**config.mk**
```make
export PLATFORM = ihp-sg13g2
export DESIGN_NAME = reg_write_sequencer_flat
export DESIGN_NICKNAME = d
export VERILOG_FILES = /design/src/rtl/reg_write_sequencer_if.sv /design/src/rtl/reg_write_sequencer.sv /design/src/flat_wrapper.sv
export SDC_FILE = /design/constraint.sdc
export NUM_CORES = 1
export LEC_CHECK = 0
export ABC_CLOCK_PERIOD_IN_PS = 2350
export CORE_MARGIN = 22
export CORE_UTILIZATION = 40
export CTS_BUF_LIST = sg13g2_buf_2
export CTS_CLUSTER_SIZE = 5
export DETAILED_ROUTE_END_ITERATION = 10
export DONT_BUFFER_PORTS = 1
export SLEW_MARGIN = 30
export SYNTH_ARGS = -nofsm -noshare
export SYNTH_HDL_FRONTEND = slang
export SYNTH_SLANG_ARGS = --single-unit
```
**constraint.sdc**
```tcl
create_clock -name clk -period 2.35 [get_ports clk]
set_input_delay 0.47 -clock clk [delete_from_list [all_inputs] [get_ports clk]]
set_output_delay 0.47 -clock clk [all_outputs]
set_load 0.05 [all_outputs]
```
**src/rtl/reg_write_sequencer_if.sv**
```systemverilog
// Writeback-source handshakes and register-file write port, bundled as one bus.
// The master side is the sequencer; the slave side is the sources plus register file.
interface reg_write_sequencer_if #(
    parameter int unsigned DATA_WIDTH = 16,
    parameter int unsigned ADDR_WIDTH = 4
);
    logic                  wb_a_valid;
    logic [ADDR_WIDTH-1:0] wb_a_dest;
    logic [DATA_WIDTH-1:0] wb_a_data;
    logic                  wb_a_ready;

    logic                  wb_b_valid;
    logic [ADDR_WIDTH-1:0] wb_b_dest;
    logic [DATA_WIDTH-1:0] wb_b_data;
    logic                  wb_b_ready;

    logic                  reg_write_en;
    logic [ADDR_WIDTH-1:0] reg_write_dest;
    logic [DATA_WIDTH-1:0] reg_write_data;

    modport master (
        input  wb_a_valid, wb_a_dest, wb_a_data,
        input  wb_b_valid, wb_b_dest, wb_b_data,
        output wb_a_ready, wb_b_ready,
        output reg_write_en, reg_write_dest, reg_write_data
    );

    modport slave (
        output wb_a_valid, wb_a_dest, wb_a_data,
        output wb_b_valid, wb_b_dest, wb_b_data,
        input  wb_a_ready, wb_b_ready,
        input  reg_write_en, reg_write_dest, reg_write_data
    );
endinterface

```
**src/rtl/reg_write_sequencer.sv**
```systemverilog
// Register-file write-port master: round-robin merge of ALU (A) and load (B)
// writebacks, plus a bulk-init engine that fills every register one per clock.
module reg_write_sequencer #(
    parameter int unsigned DATA_WIDTH  = 16,
    parameter int unsigned ADDR_WIDTH  = 4,
    parameter int unsigned NUM_REGS    = 16,
    parameter int unsigned ZERO_REG_EN = 0
) (
    input  logic                  clk,
    input  logic                  rst,
    input  logic                  init_start,
    input  logic [DATA_WIDTH-1:0] init_value,
    output logic                  init_busy,
    output logic                  init_done,
    reg_write_sequencer_if.master wb
);
    localparam logic [ADDR_WIDTH-1:0] LAST_REG = ADDR_WIDTH'(NUM_REGS - 1);
    localparam bit                    ZERO_REG = (ZERO_REG_EN != 0);

    typedef enum logic [0:0] {
        IDLE = 1'b0,
        INIT = 1'b1
    } state_t;

    state_t                state_q,  state_d;
    logic [ADDR_WIDTH-1:0] cnt_q,    cnt_d;
    logic [DATA_WIDTH-1:0] val_q,    val_d;
    logic                  last_b_q, last_b_d;
    logic                  en_q,     en_d;
    logic [ADDR_WIDTH-1:0] dest_q,   dest_d;
    logic [DATA_WIDTH-1:0] data_q,   data_d;
    logic                  done_q,   done_d;

    logic                  grant_a;
    logic                  grant_b;
    logic [ADDR_WIDTH-1:0] sel_dest;
    logic [DATA_WIDTH-1:0] sel_data;

    // State and write-port registers; reset abandons any sweep in progress.
    always_ff @(posedge clk) begin
        if (rst) begin
            state_q  <= IDLE;
            cnt_q    <= '0;
            val_q    <= '0;
            last_b_q <= 1'b1;
            en_q     <= 1'b0;
            dest_q   <= '0;
            data_q   <= '0;
            done_q   <= 1'b0;
        end else begin
            state_q  <= state_d;
            cnt_q    <= cnt_d;
            val_q    <= val_d;
            last_b_q <= last_b_d;
            en_q     <= en_d;
            dest_q   <= dest_d;
            data_q   <= data_d;
            done_q   <= done_d;
        end
    end

    // Arbitration, init sweep sequencing and next write-port values.
    always_comb begin
        state_d  = state_q;
        cnt_d    = cnt_q;
        val_d    = val_q;
        last_b_d = last_b_q;
        en_d     = 1'b0;
        dest_d   = dest_q;
        data_d   = data_q;
        done_d   = 1'b0;
        grant_a  = 1'b0;
        grant_b  = 1'b0;
        sel_dest = wb.wb_a_dest;
        sel_data = wb.wb_a_data;

        case (state_q)
            IDLE: begin
                if (init_start) begin
                    state_d = INIT;
                    cnt_d   = '0;
                    val_d   = init_value;
                end else begin
                    // On a tie, the source that did not win last time goes first.
                    if (wb.wb_a_valid && (!wb.wb_b_valid || last_b_q)) begin
                        grant_a = 1'b1;
                    end else if (wb.wb_b_valid) begin
                        grant_b = 1'b1;
                    end

                    if (grant_b) begin
                        sel_dest = wb.wb_b_dest;
                        sel_data = wb.wb_b_data;
                    end

                    if (grant_a || grant_b) begin
                        last_b_d = grant_b;
                        // A hardwired-zero register swallows the write but still completes the handshake.
                        if (!(ZERO_REG && (sel_dest == '0))) begin
                            en_d   = 1'b1;
                            dest_d = sel_dest;
                            data_d = sel_data;
                        end
                    end
                end
            end

            INIT: begin
                en_d   = 1'b1;
                dest_d = cnt_q;
                data_d = (ZERO_REG && (cnt_q == '0)) ? '0 : val_q;
                cnt_d  = cnt_q + ADDR_WIDTH'(1);
                if (cnt_q == LAST_REG) begin
                    done_d  = 1'b1;
                    state_d = IDLE;
                    cnt_d   = '0;
                end
            end

            default: begin
                state_d = IDLE;
            end
        endcase
    end

    // Readies are combinational; a reset cycle never accepts anything.
    assign wb.wb_a_ready     = grant_a & ~rst;
    assign wb.wb_b_ready     = grant_b & ~rst;
    assign wb.reg_write_en   = en_q;
    assign wb.reg_write_dest = dest_q;
    assign wb.reg_write_data = data_q;
    assign init_busy         = (state_q == INIT);
    assign init_done         = done_q;

endmodule
```
**src/flat_wrapper.sv**
```systemverilog
// flat-port wrapper written by rule: the top's interface ports become plain ports
module reg_write_sequencer_flat 
#(
    parameter int unsigned DATA_WIDTH  = 16,
    parameter int unsigned ADDR_WIDTH  = 4,
    parameter int unsigned NUM_REGS    = 16,
    parameter int unsigned ZERO_REG_EN = 0
)
  (clk, rst, init_start, init_value, init_busy, init_done, wb_wb_a_valid, wb_wb_a_dest, wb_wb_a_data, wb_wb_b_valid, wb_wb_b_dest, wb_wb_b_data, wb_wb_a_ready, wb_wb_b_ready, wb_reg_write_en, wb_reg_write_dest, wb_reg_write_data);
  reg_write_sequencer_if #(.DATA_WIDTH(DATA_WIDTH), .ADDR_WIDTH(ADDR_WIDTH)) wb_i ();
  input  logic clk;
  input  logic rst;
  input  logic init_start;
  input  logic [DATA_WIDTH-1:0] init_value;
  output logic init_busy;
  output logic init_done;
  input wire logic [$bits(wb_i.wb_a_valid)-1:0] wb_wb_a_valid;
  input wire logic [$bits(wb_i.wb_a_dest)-1:0] wb_wb_a_dest;
  input wire logic [$bits(wb_i.wb_a_data)-1:0] wb_wb_a_data;
  input wire logic [$bits(wb_i.wb_b_valid)-1:0] wb_wb_b_valid;
  input wire logic [$bits(wb_i.wb_b_dest)-1:0] wb_wb_b_dest;
  input wire logic [$bits(wb_i.wb_b_data)-1:0] wb_wb_b_data;
  output wire logic [$bits(wb_i.wb_a_ready)-1:0] wb_wb_a_ready;
  output wire logic [$bits(wb_i.wb_b_ready)-1:0] wb_wb_b_ready;
  output wire logic [$bits(wb_i.reg_write_en)-1:0] wb_reg_write_en;
  output wire logic [$bits(wb_i.reg_write_dest)-1:0] wb_reg_write_dest;
  output wire logic [$bits(wb_i.reg_write_data)-1:0] wb_reg_write_data;
  assign wb_i.wb_a_valid = wb_wb_a_valid;
  assign wb_i.wb_a_dest = wb_wb_a_dest;
  assign wb_i.wb_a_data = wb_wb_a_data;
  assign wb_i.wb_b_valid = wb_wb_b_valid;
  assign wb_i.wb_b_dest = wb_wb_b_dest;
  assign wb_i.wb_b_data = wb_wb_b_data;
  assign wb_wb_a_ready = wb_i.wb_a_ready;
  assign wb_wb_b_ready = wb_i.wb_b_ready;
  assign wb_reg_write_en = wb_i.reg_write_en;
  assign wb_reg_write_dest = wb_i.reg_write_dest;
  assign wb_reg_write_data = wb_i.reg_write_data;
  reg_write_sequencer #(.DATA_WIDTH(DATA_WIDTH), .ADDR_WIDTH(ADDR_WIDTH), .NUM_REGS(NUM_REGS), .ZERO_REG_EN(ZERO_REG_EN)) u_core (.clk(clk), .rst(rst), .init_start(init_start), .init_value(init_value), .init_busy(init_busy), .init_done(init_done), .wb(wb_i));
endmodule
```
==> impl_results.md, run 1 <==
- Max-fanout violation count: 0
- Leakage: 382.8 nW
- Total power: 1.507 mW
- Post-CTS sizing: 0
- Antenna fix cells: 0
- Final hold violation count: 0
- Mapped Cells: 286
- CTS buffer count: 9
- GRT Overall Usage: 5.888%
- Final Cycle Share: 69.48%
- Post-Syn Area: 4514 um2
- Rel. slew slack: 86.19%
- Vias in the first global route: 2,152
- Critical Path, Cell by Cell: buf_1 -> nor4_1 -> buf_1
- CP max stage cell: dfrbpq_1
- Post-CTS setup repair buffer count: 0
- CP top delay family: buffers and inverters
- Worst skew pair latency: 0.27 ns
- Initial Util: 41.70%
- RSZ-0062 raised after global routing: false
- Clock slew at reported path FFs: 0.08 ns
- Path type of the worst setup path: reg2out
- Max Fclk: 612.5 MHz
- VDD IR-drop max: 6.364 mV
- Vias per inst: 5.859
- Worst Hold Class: in2reg
- Clk buf depth: 2
- Slew at the pin closest to its max-slew limit: 0.3462 ns
- Mux contribution to synthesized area: 2.412%
- Xor-xnor portion of the synthesized cell area: 0%
- Synth Warn #: 1
- Post-synthesis cell type count: 32
- Status: complete, no violations
- First-pass GRT wire length: 14,130 um
- Simple-gate share of the synthesized area: 22.71%
- Critical Path Max Stage Delay: 0.26 ns
- PD cells: 310.8 nW/um2
- Seq cells post-synth: 44
- Synthesis-to-finish area growth: 7.436%
- DRT iter0 DRCs: 93
- Most Frequent Cell on Critical Path: buf_1
- Row count: 27
- PortBufs: 0
- Max-Cap Viols: 0
- Share of layout cells above drive strength 1: 7.625%
- CP arrival: 1.16 ns
- WL per Instance: 28.00 um
- Slew Limit Fails: 0
- Syn avg cell area: 15.78 um2
- Die Y: 150.2 um
- WL final: 9548 um
- Min Tclk post-route: 1.633 ns
- Compound-Gate Fraction of Synth Area: 19.77%
- Vias: 1,998
- Drt first pass iters: 4
- Largest family of logic cells by synthesized area: simple AND/OR/NAND/NOR gates
- H-tree depth: 3
- Register area share after synthesis: 47.75%
- CTS tree: done
- Clock tree root buffer cell: buf_2
- Hold-fix buffer count after cts: 0
- Core area: 10,830 um2
- DRT antenna net count: 0
- Buf/Inv on CP: 2
- Sink Count: 44
- Number of nets in the layout: 400
- Final setup viols: 0
- Initial antenna violation count: 0
- I/O pin cnt: 86
- Well Taps: 0
- Clk_skew: 0.008902 ns
- Remaining Overflow, GRT: 0
- Routability Congestion: 0.5643
- Req. time, crit path: 1.88 ns
- DP Wirelength: 7545 um
- Setup crit start kind: register
- Full die area: 22,570 um2
- Drt drc: 0
- Pin count of the biggest net entering global routing: 62
- Worst setup EP type: output port
- Setup TNS: 0 ns
- Commonest cells after routing, fill and taps aside: dfrbpq_1 (44), tiehi (44), nand2_1 (43)
- Die X-Extent: 150.2 um
- Critical Path Fanout Max: 8
## registers in the layout, summed over array words and instances (netlist names)
register and cells:
u_core.init_busy 1, u_core.val_q 16, u_core.wb.reg_write_dest 4, u_core.last_b_q 1, u_core.init_done 1, u_core.cnt_q 4
u_core.wb.reg_write_en 1, u_core.wb.reg_write_data 16
## report_power, final
part | internal, mW | switching, mW
clock | 0.0809 | 0.164
sequential | 1.06 | 0.0678
combinational | 0.0550 | 0.0789
## area by class of cell
type | count | area, um2
Clock buffer | 9 | 81.65
Sequential cell | 44 | 2156
Inverter | 15 | 83.46
Timing Repair Buffer | 22 | 161.5
Fill cell | 679 | 5977
Tie cell | 44 | 319.3
Clock inverter | 4 | 21.77
Multi-Input combinational cell | 203 | 2027
## cells by family (layout without fill, tap and decap cells)
kind of cell | count (synthesis) | count (layout)
other | 1 | 44
AOI/OAI and AO/OA | 86 | 86
DFF | 44 | 44
and+or+nand+nor | 111 | 111
muxes | 6 | 6
buffers and inverters | 38 | 50
## metrics by stage
step | area [um2] | utilization (%) | hold slack (ns) | cells | worst slack, ns
4_1_cts | 4850 | 44.80 | 0.2631 | 341 | 0.6745
3_5_place_dp | 4746 | 43.84 | 0.2887 | 328 | 0.8153
6_report | 4850 | 44.80 | 0.2556 | 341 | 0.7173
2_1_floorplan | 4826 | - | 0.2776 | 329 | 0.4609
3_3_place_gp | 4746 | 43.84 | 0.2830 | 328 | 0.8470
5_1_grt | 4850 | 44.80 | 0.2635 | 341 | 0.6252
## routing by layer
layer / GRT usage (%) / routed length, um / share of wire, % / vias to the layer above
Metal2: 13.49 / 4448 / 47 / 895
Metal1: - / - / - / 1080
Metal3: 10.40 / 5023 / 53 / 23
Metal5: 0 / 0 / 0 / -
Metal4: 0 / 76 / 0.80 / 0
## synth_stat cells, drive strengths merged
library cell,instances,share of area [%]
a221oi,14,4.5
inv,15,1.8
nor3,2,0.40
or3,1,0.28
nand3b,15,4.2
and4,1,0.32
a22oi,1,0.24
a21oi,39,8.0
mux2,6,2.4
nand2b,2,0.40
nor4,3,0.96
o21ai,24,4.8
nor2b,7,1.4
buf,23,5.3
or2,1,0.20
nand4,1,0.24
nand3,2,0.40
a21o,8,2.3
nand2,54,9.6
dfrbpq,44,48
and2,15,3.0
tiehi,1,0.16
nor2,7,1.3
## final timing paths
| kind | start | slack (ns) | depth (start not counted) | end |
|---|---|---|---|---|
| min reg2reg | u_core.val_q[0] | 0.30 | 2 | u_core.val_q[0] |
| max | u_core.init_busy | 0.72 | 3 | wb_wb_a_ready |
| max reg2reg | u_core.last_b_q | 1.04 | 6 | u_core.wb.reg_write_dest[3] |
| min | rst | 0.26 | 1 | u_core.val_q[12] |
Power figures use the tool's default switching activity.
==> run 2, diff against run 1 <==
--- a/config.mk
+++ b/config.mk
@@ -5,7 +5,7 @@
 export SDC_FILE = /design/constraint.sdc
 export NUM_CORES = 1
 export LEC_CHECK = 0
-export ABC_CLOCK_PERIOD_IN_PS = 2350
+export ABC_CLOCK_PERIOD_IN_PS = 1700
 export CORE_MARGIN = 22
 export CORE_UTILIZATION = 40
 export CTS_BUF_LIST = sg13g2_buf_2
==> constraint.sdc (replaced) <==
create_clock -name clk -period 1.7 [get_ports clk]
set_input_delay 0.34 -clock clk [delete_from_list [all_inputs] [get_ports clk]]
set_output_delay 0.34 -clock clk [all_outputs]
set_load 0.05 [all_outputs]
==> impl_results.md, run 2 (same netlist as run 1, synthesis figures left out) <==
- Vias per inst: 5.891
- PD cells: 430.3 nW/um2
- H-tree depth: 3
- Hold-fix buffer count after cts: 0
- WL final: 9470 um
- Row count: 27
- Placed Cells: 327
- Final setup viols: 0
- Share of layout cells above drive strength 1: 8.235%
- Status: complete, no violations
- Worst skew pair latency: 0.27 ns
- PortBufs: 0
- Non-Filler Instances: 340
- Drt first pass iters: 4
- Reg2Reg Depth: 7
- Critical Path Fanout Max: 8
- Final Cycle Share: 91.40%
- Drt drc: 0
- Setup TNS: 0 ns
- Clk_skew: 0.01734 ns
- I/O pin cnt: 86
- Routability Congestion: 0.5454
- RSZ-0062 raised after global routing: false
- Vias in the first global route: 2,163
- First-pass GRT wire length: 14,270 um
- Worst Hold Class: in2reg
- Initial antenna violation count: 0
- Clock slew at reported path FFs: 0.08 ns
- Worst reg2reg startpoint: u_core.init_busy
- Pin count of the biggest net entering global routing: 62
- WHS Path Cells: 1
- WL per Instance: 27.85 um
- Commonest cells after routing, fill and taps aside: dfrbpq_1 (44), tiehi (44), nand2_1 (43)
- Hold endpoint: u_core.val_q[12]
- Remaining Overflow, GRT: 0
- Final hold violation count: 0
- VDD IR-drop max: 2.754 mV
- DP Wirelength: 7504 um
- Slew Limit Fails: 0
- Design area: 4852 um2
- Req. time, crit path: 1.36 ns
- Flop2flop setup slack: 0.40 ns
- Min Tclk post-route: 1.554 ns
- Max-fanout violation count: 0
- Sink Count: 44
- DRT iter0 DRCs: 83
- Vias: 2,003
- CTS buffer count: 9
- Path type of the worst setup path: reg2out
- Worst r2r dst: u_core.wb.reg_write_data[15]
- GRT Overall Usage: 5.929%
- Worst setup EP type: output port
- Post-CTS setup repair buffer count: 0
- Rel. slew slack: 87.35%
- Max-Cap Viols: 0
- Initial Util: 41.70%
- Clk buf depth: 2
- CP arrival: 1.21 ns
- Synthesis-to-finish area growth: 7.476%
- Leakage: 383.4 nW
- Number of nets in the layout: 399
- Max Fclk: 643.6 MHz
- Placed cell area: 4748 um2
- Clock tree root buffer cell: buf_2
- CTS tree: done
- Setup crit start kind: register
- HP Start: rst
- Die X-Extent: 150.2 um
- Full die area: 22,570 um2
- Post-CTS sizing: 0
- Well Taps: 0
- Antenna fix cells: 0
- Die Y: 150.2 um
- Core area: 10,830 um2
- DRT antenna net count: 0
- Slew at the pin closest to its max-slew limit: 0.3172 ns
-- run 2: cell types whose count changed in the layout (fill, tap and decap cells not counted) --
cell and change:
buf_2 +1, buf_4 +1, buf_1 -3
-- run 2: routing by layer --
metal	wire (um)	global-route usage, %	up-vias
Metal4	45	0	4
Metal3	4847	10.43	15
Metal5	17	0	-
Metal1	-	-	1076
Metal2	4560	13.64	908
-- run 2: layout make-up --
| type | instances | area, um2 |
|---|---|---|
| Clock inverter | 4 | 21.77 |
| Sequential cell | 44 | 2156 |
| Inverter | 15 | 83.46 |
| Clock buffer | 9 | 81.65 |
| Multi-Input combinational cell | 203 | 2027 |
| Fill cell | 689 | 5975 |
| Tie cell | 44 | 319.3 |
| Timing Repair Buffer | 21 | 163.3 |
-- run 2: power breakdown --
| group | switching [mW] | internal (mW) |
|---|---|---|
| Clock | 0.230 | 0.112 |
| Sequential | 0.0946 | 1.47 |
| Combinational | 0.110 | 0.0764 |
| Total | 0.434 | 1.65 |
-- run 2: per-stage QoR --
step           hold slack (ns)  power [mW]  utilization [%]  setup slack (ns)
3_5_place_dp            0.2872       1.774            43.86            0.3113
5_1_grt                 0.1150       2.170            44.81          0.002593
2_1_floorplan           0.2776       1.749                -           0.01306
3_3_place_gp            0.2825       1.770            43.86            0.3958
4_1_cts                 0.1440       2.106            44.81            0.1138
6_report                0.1194       2.088            44.81            0.1461
-- run 2: worst max-delay path, cell delays in order, from the launching register on --
cell,delay (ns)
dfrbpq_1,0.22
nand2_2,0.10
nand2_1,0.22
nor4_1,0.21
buf_4,0.20
-- run 2: how the worst max path moves through the flow --
stage,from,end,slack (ns),depth (start not counted)
after detailed placement,wb_wb_a_valid,wb_wb_b_ready,0.31,4
final,u_core.last_b_q,wb_wb_b_ready,0.15,4
after floorplan,u_core.init_busy,wb_wb_a_ready,0.01,4
after global placement,wb_wb_a_valid,wb_wb_b_ready,0.40,4
after CTS,u_core.last_b_q,wb_wb_b_ready,0.11,4
after global routing,u_core.last_b_q,wb_wb_b_ready,0.003,4
==> run 3, diff against run 2 <==
--- a/config.mk
+++ b/config.mk
@@ -8,10 +8,11 @@
 export ABC_CLOCK_PERIOD_IN_PS = 1700
 export CORE_MARGIN = 22
 export CORE_UTILIZATION = 40
-export CTS_BUF_LIST = sg13g2_buf_2
+export CTS_BUF_LIST = sg13g2_buf_2 sg13g2_buf_4 sg13g2_buf_8
 export CTS_CLUSTER_SIZE = 5
 export DETAILED_ROUTE_END_ITERATION = 10
 export DONT_BUFFER_PORTS = 1
+export REMOVE_ABC_BUFFERS = 1
 export SLEW_MARGIN = 30
 export SYNTH_ARGS = -nofsm -noshare
 export SYNTH_HDL_FRONTEND = slang
==> impl_results.md, run 3 (same netlist as run 1, synthesis figures left out) <==
- Status: complete, no violations
- Final Cycle Share: 80.63%
- Worst reg2reg startpoint: u_core.last_b_q
- I/O pin cnt: 86
- Critical Path, Cell by Cell: buf_1 -> nor4_1 -> buf_2
- Full die area: 22,570 um2
- Slew at the pin closest to its max-slew limit: 0.3402 ns
- Row count: 27
- CP max stage cell: dfrbpq_1
- Post-CTS setup repair buffer count: 0
- Core area: 10,830 um2
- Critical path launch point: u_core.init_busy
- Die X-Extent: 150.2 um
- First-pass GRT wire length: 14,420 um
- Sink Count: 44
- PD cells: 447.5 nW/um2
- DP Wirelength: 7482 um
- CTS tree: done
- RSZ-0062 raised after global routing: false
- Well Taps: 0
- GRT Overall Usage: 6.015%
- Pin count of the biggest net entering global routing: 62
- Max-Cap Viols: 0
- Vias: 2,010
- Number of nets in the layout: 399
- Clock slew at reported path FFs: 0.05 ns
- Worst Hold Class: in2reg
- Worst setup EP type: output port
- Routability Congestion: 0.5285
- WHS Path Cells: 1
- DRT antenna net count: 0
- WL final: 9681 um
- Max Fclk: 729.5 MHz
- Max-fanout violation count: 0
- Remaining Overflow, GRT: 0
- Worst skew pair latency: 0.24 ns
- VDD IR-drop max: 4.523 mV
- Commonest cells after routing, fill and taps aside: dfrbpq_1 (44), tiehi (44), nand2_1 (43)
- Design area: 4901 um2
- CTS buffer count: 9
- Synthesis-to-finish area growth: 8.561%
- Req. time, crit path: 1.36 ns
- Drt drc: 0
- Leakage: 376.9 nW
- Worst Slack Setup Final: 0.3293 ns
- Final setup viols: 0
- WL per Instance: 28.47 um
- Antenna fix cells: 0
- H-tree depth: 3
- DP Worst Slack: 0.3045 ns
- Initial Util: 41.70%
- PortBufs: 0
- Drt first pass iters: 4
- Vias per inst: 5.912
- Slew Limit Fails: 0
- Path type of the worst setup path: reg2out
- Reg2Reg Depth: 6
- Rel. slew slack: 86.43%
- Placed cell area: 4748 um2
- HP Start: rst
- DRT iter0 DRCs: 154
- Clock tree root buffer cell: buf_4
- Hold-fix buffer count after cts: 0
- Clk_skew: 0.006353 ns
- Clk buf depth: 2
- Min Tclk post-route: 1.371 ns
- Share of layout cells above drive strength 1: 8.235%
- Die Y: 150.2 um
- Post-layout util: 45.27%
- Final hold violation count: 0
- Fillers: 697
- Critical Path Fanout Max: 8
- Setup crit start kind: register
- Critical Path Max Stage Delay: 0.22 ns
- Initial antenna violation count: 0
- Post-CTS sizing: 0
- CP arrival: 1.03 ns
- Vias in the first global route: 2,046
[run 3: changes by cell type in the layout (fill, tap and decap cells not counted)]
cell	change
buf_4	+9
buf_2	-9
[run 3: report_power, final]
part           internal, mW  total, mW  switching (mW)
clock network         0.202      0.437           0.235
registers              1.47       1.57          0.0928
logic                0.0763      0.189           0.112
[run 3: through the flow]
step	power, mW	TNS [ns]	std cells	hold slack, ns
after floorplan	1.718	-0.3162	306	0.2711
after global placement	1.771	0	327	0.2817
after detailed placement	1.776	0	327	0.2855
after CTS	2.212	0	340	0.1627
after global routing	2.284	0	340	0.1438
final	2.193	0	340	0.1541
[run 3: final timing paths]
path | end | slack, ns
worst max-delay path | wb_wb_a_ready | 0.33
worst min-delay path | u_core.val_q[3] | 0.15
worst max register to register | u_core.wb.reg_write_data[7] | 0.41
worst min register to register | u_core.val_q[11] | 0.29
[run 3: layer usage]
metal | routed length [um] | global-route usage (%)
Metal5 | 4 | 0
Metal4 | 99 | 0
Metal3 | 4223 | 8.841
Metal2 | 5353 | 16.13
[run 3: worst max-delay path, delay by kind of cell (launching register included)]
kind	cells	cell delay (ns)
DFF	1	0.22
buffers and inverters	2	0.35
and+or+nand+nor	1	0.22
[run 3: final cells by class]
| cell class | instances | area, um2 | share of cell area [%] |
|---|---|---|---|
| Multi-Input combinational cell | 203 | 2027 | 41.36 |
| Clock inverter | 4 | 21.77 | 0.4443 |
| Inverter | 15 | 83.46 | 1.703 |
| Clock buffer | 9 | 130.6 | 2.666 |
| Tie cell | 44 | 319.3 | 6.516 |
| Sequential cell | 44 | 2156 | 43.98 |
| Timing Repair Buffer | 21 | 163.3 | 3.332 |
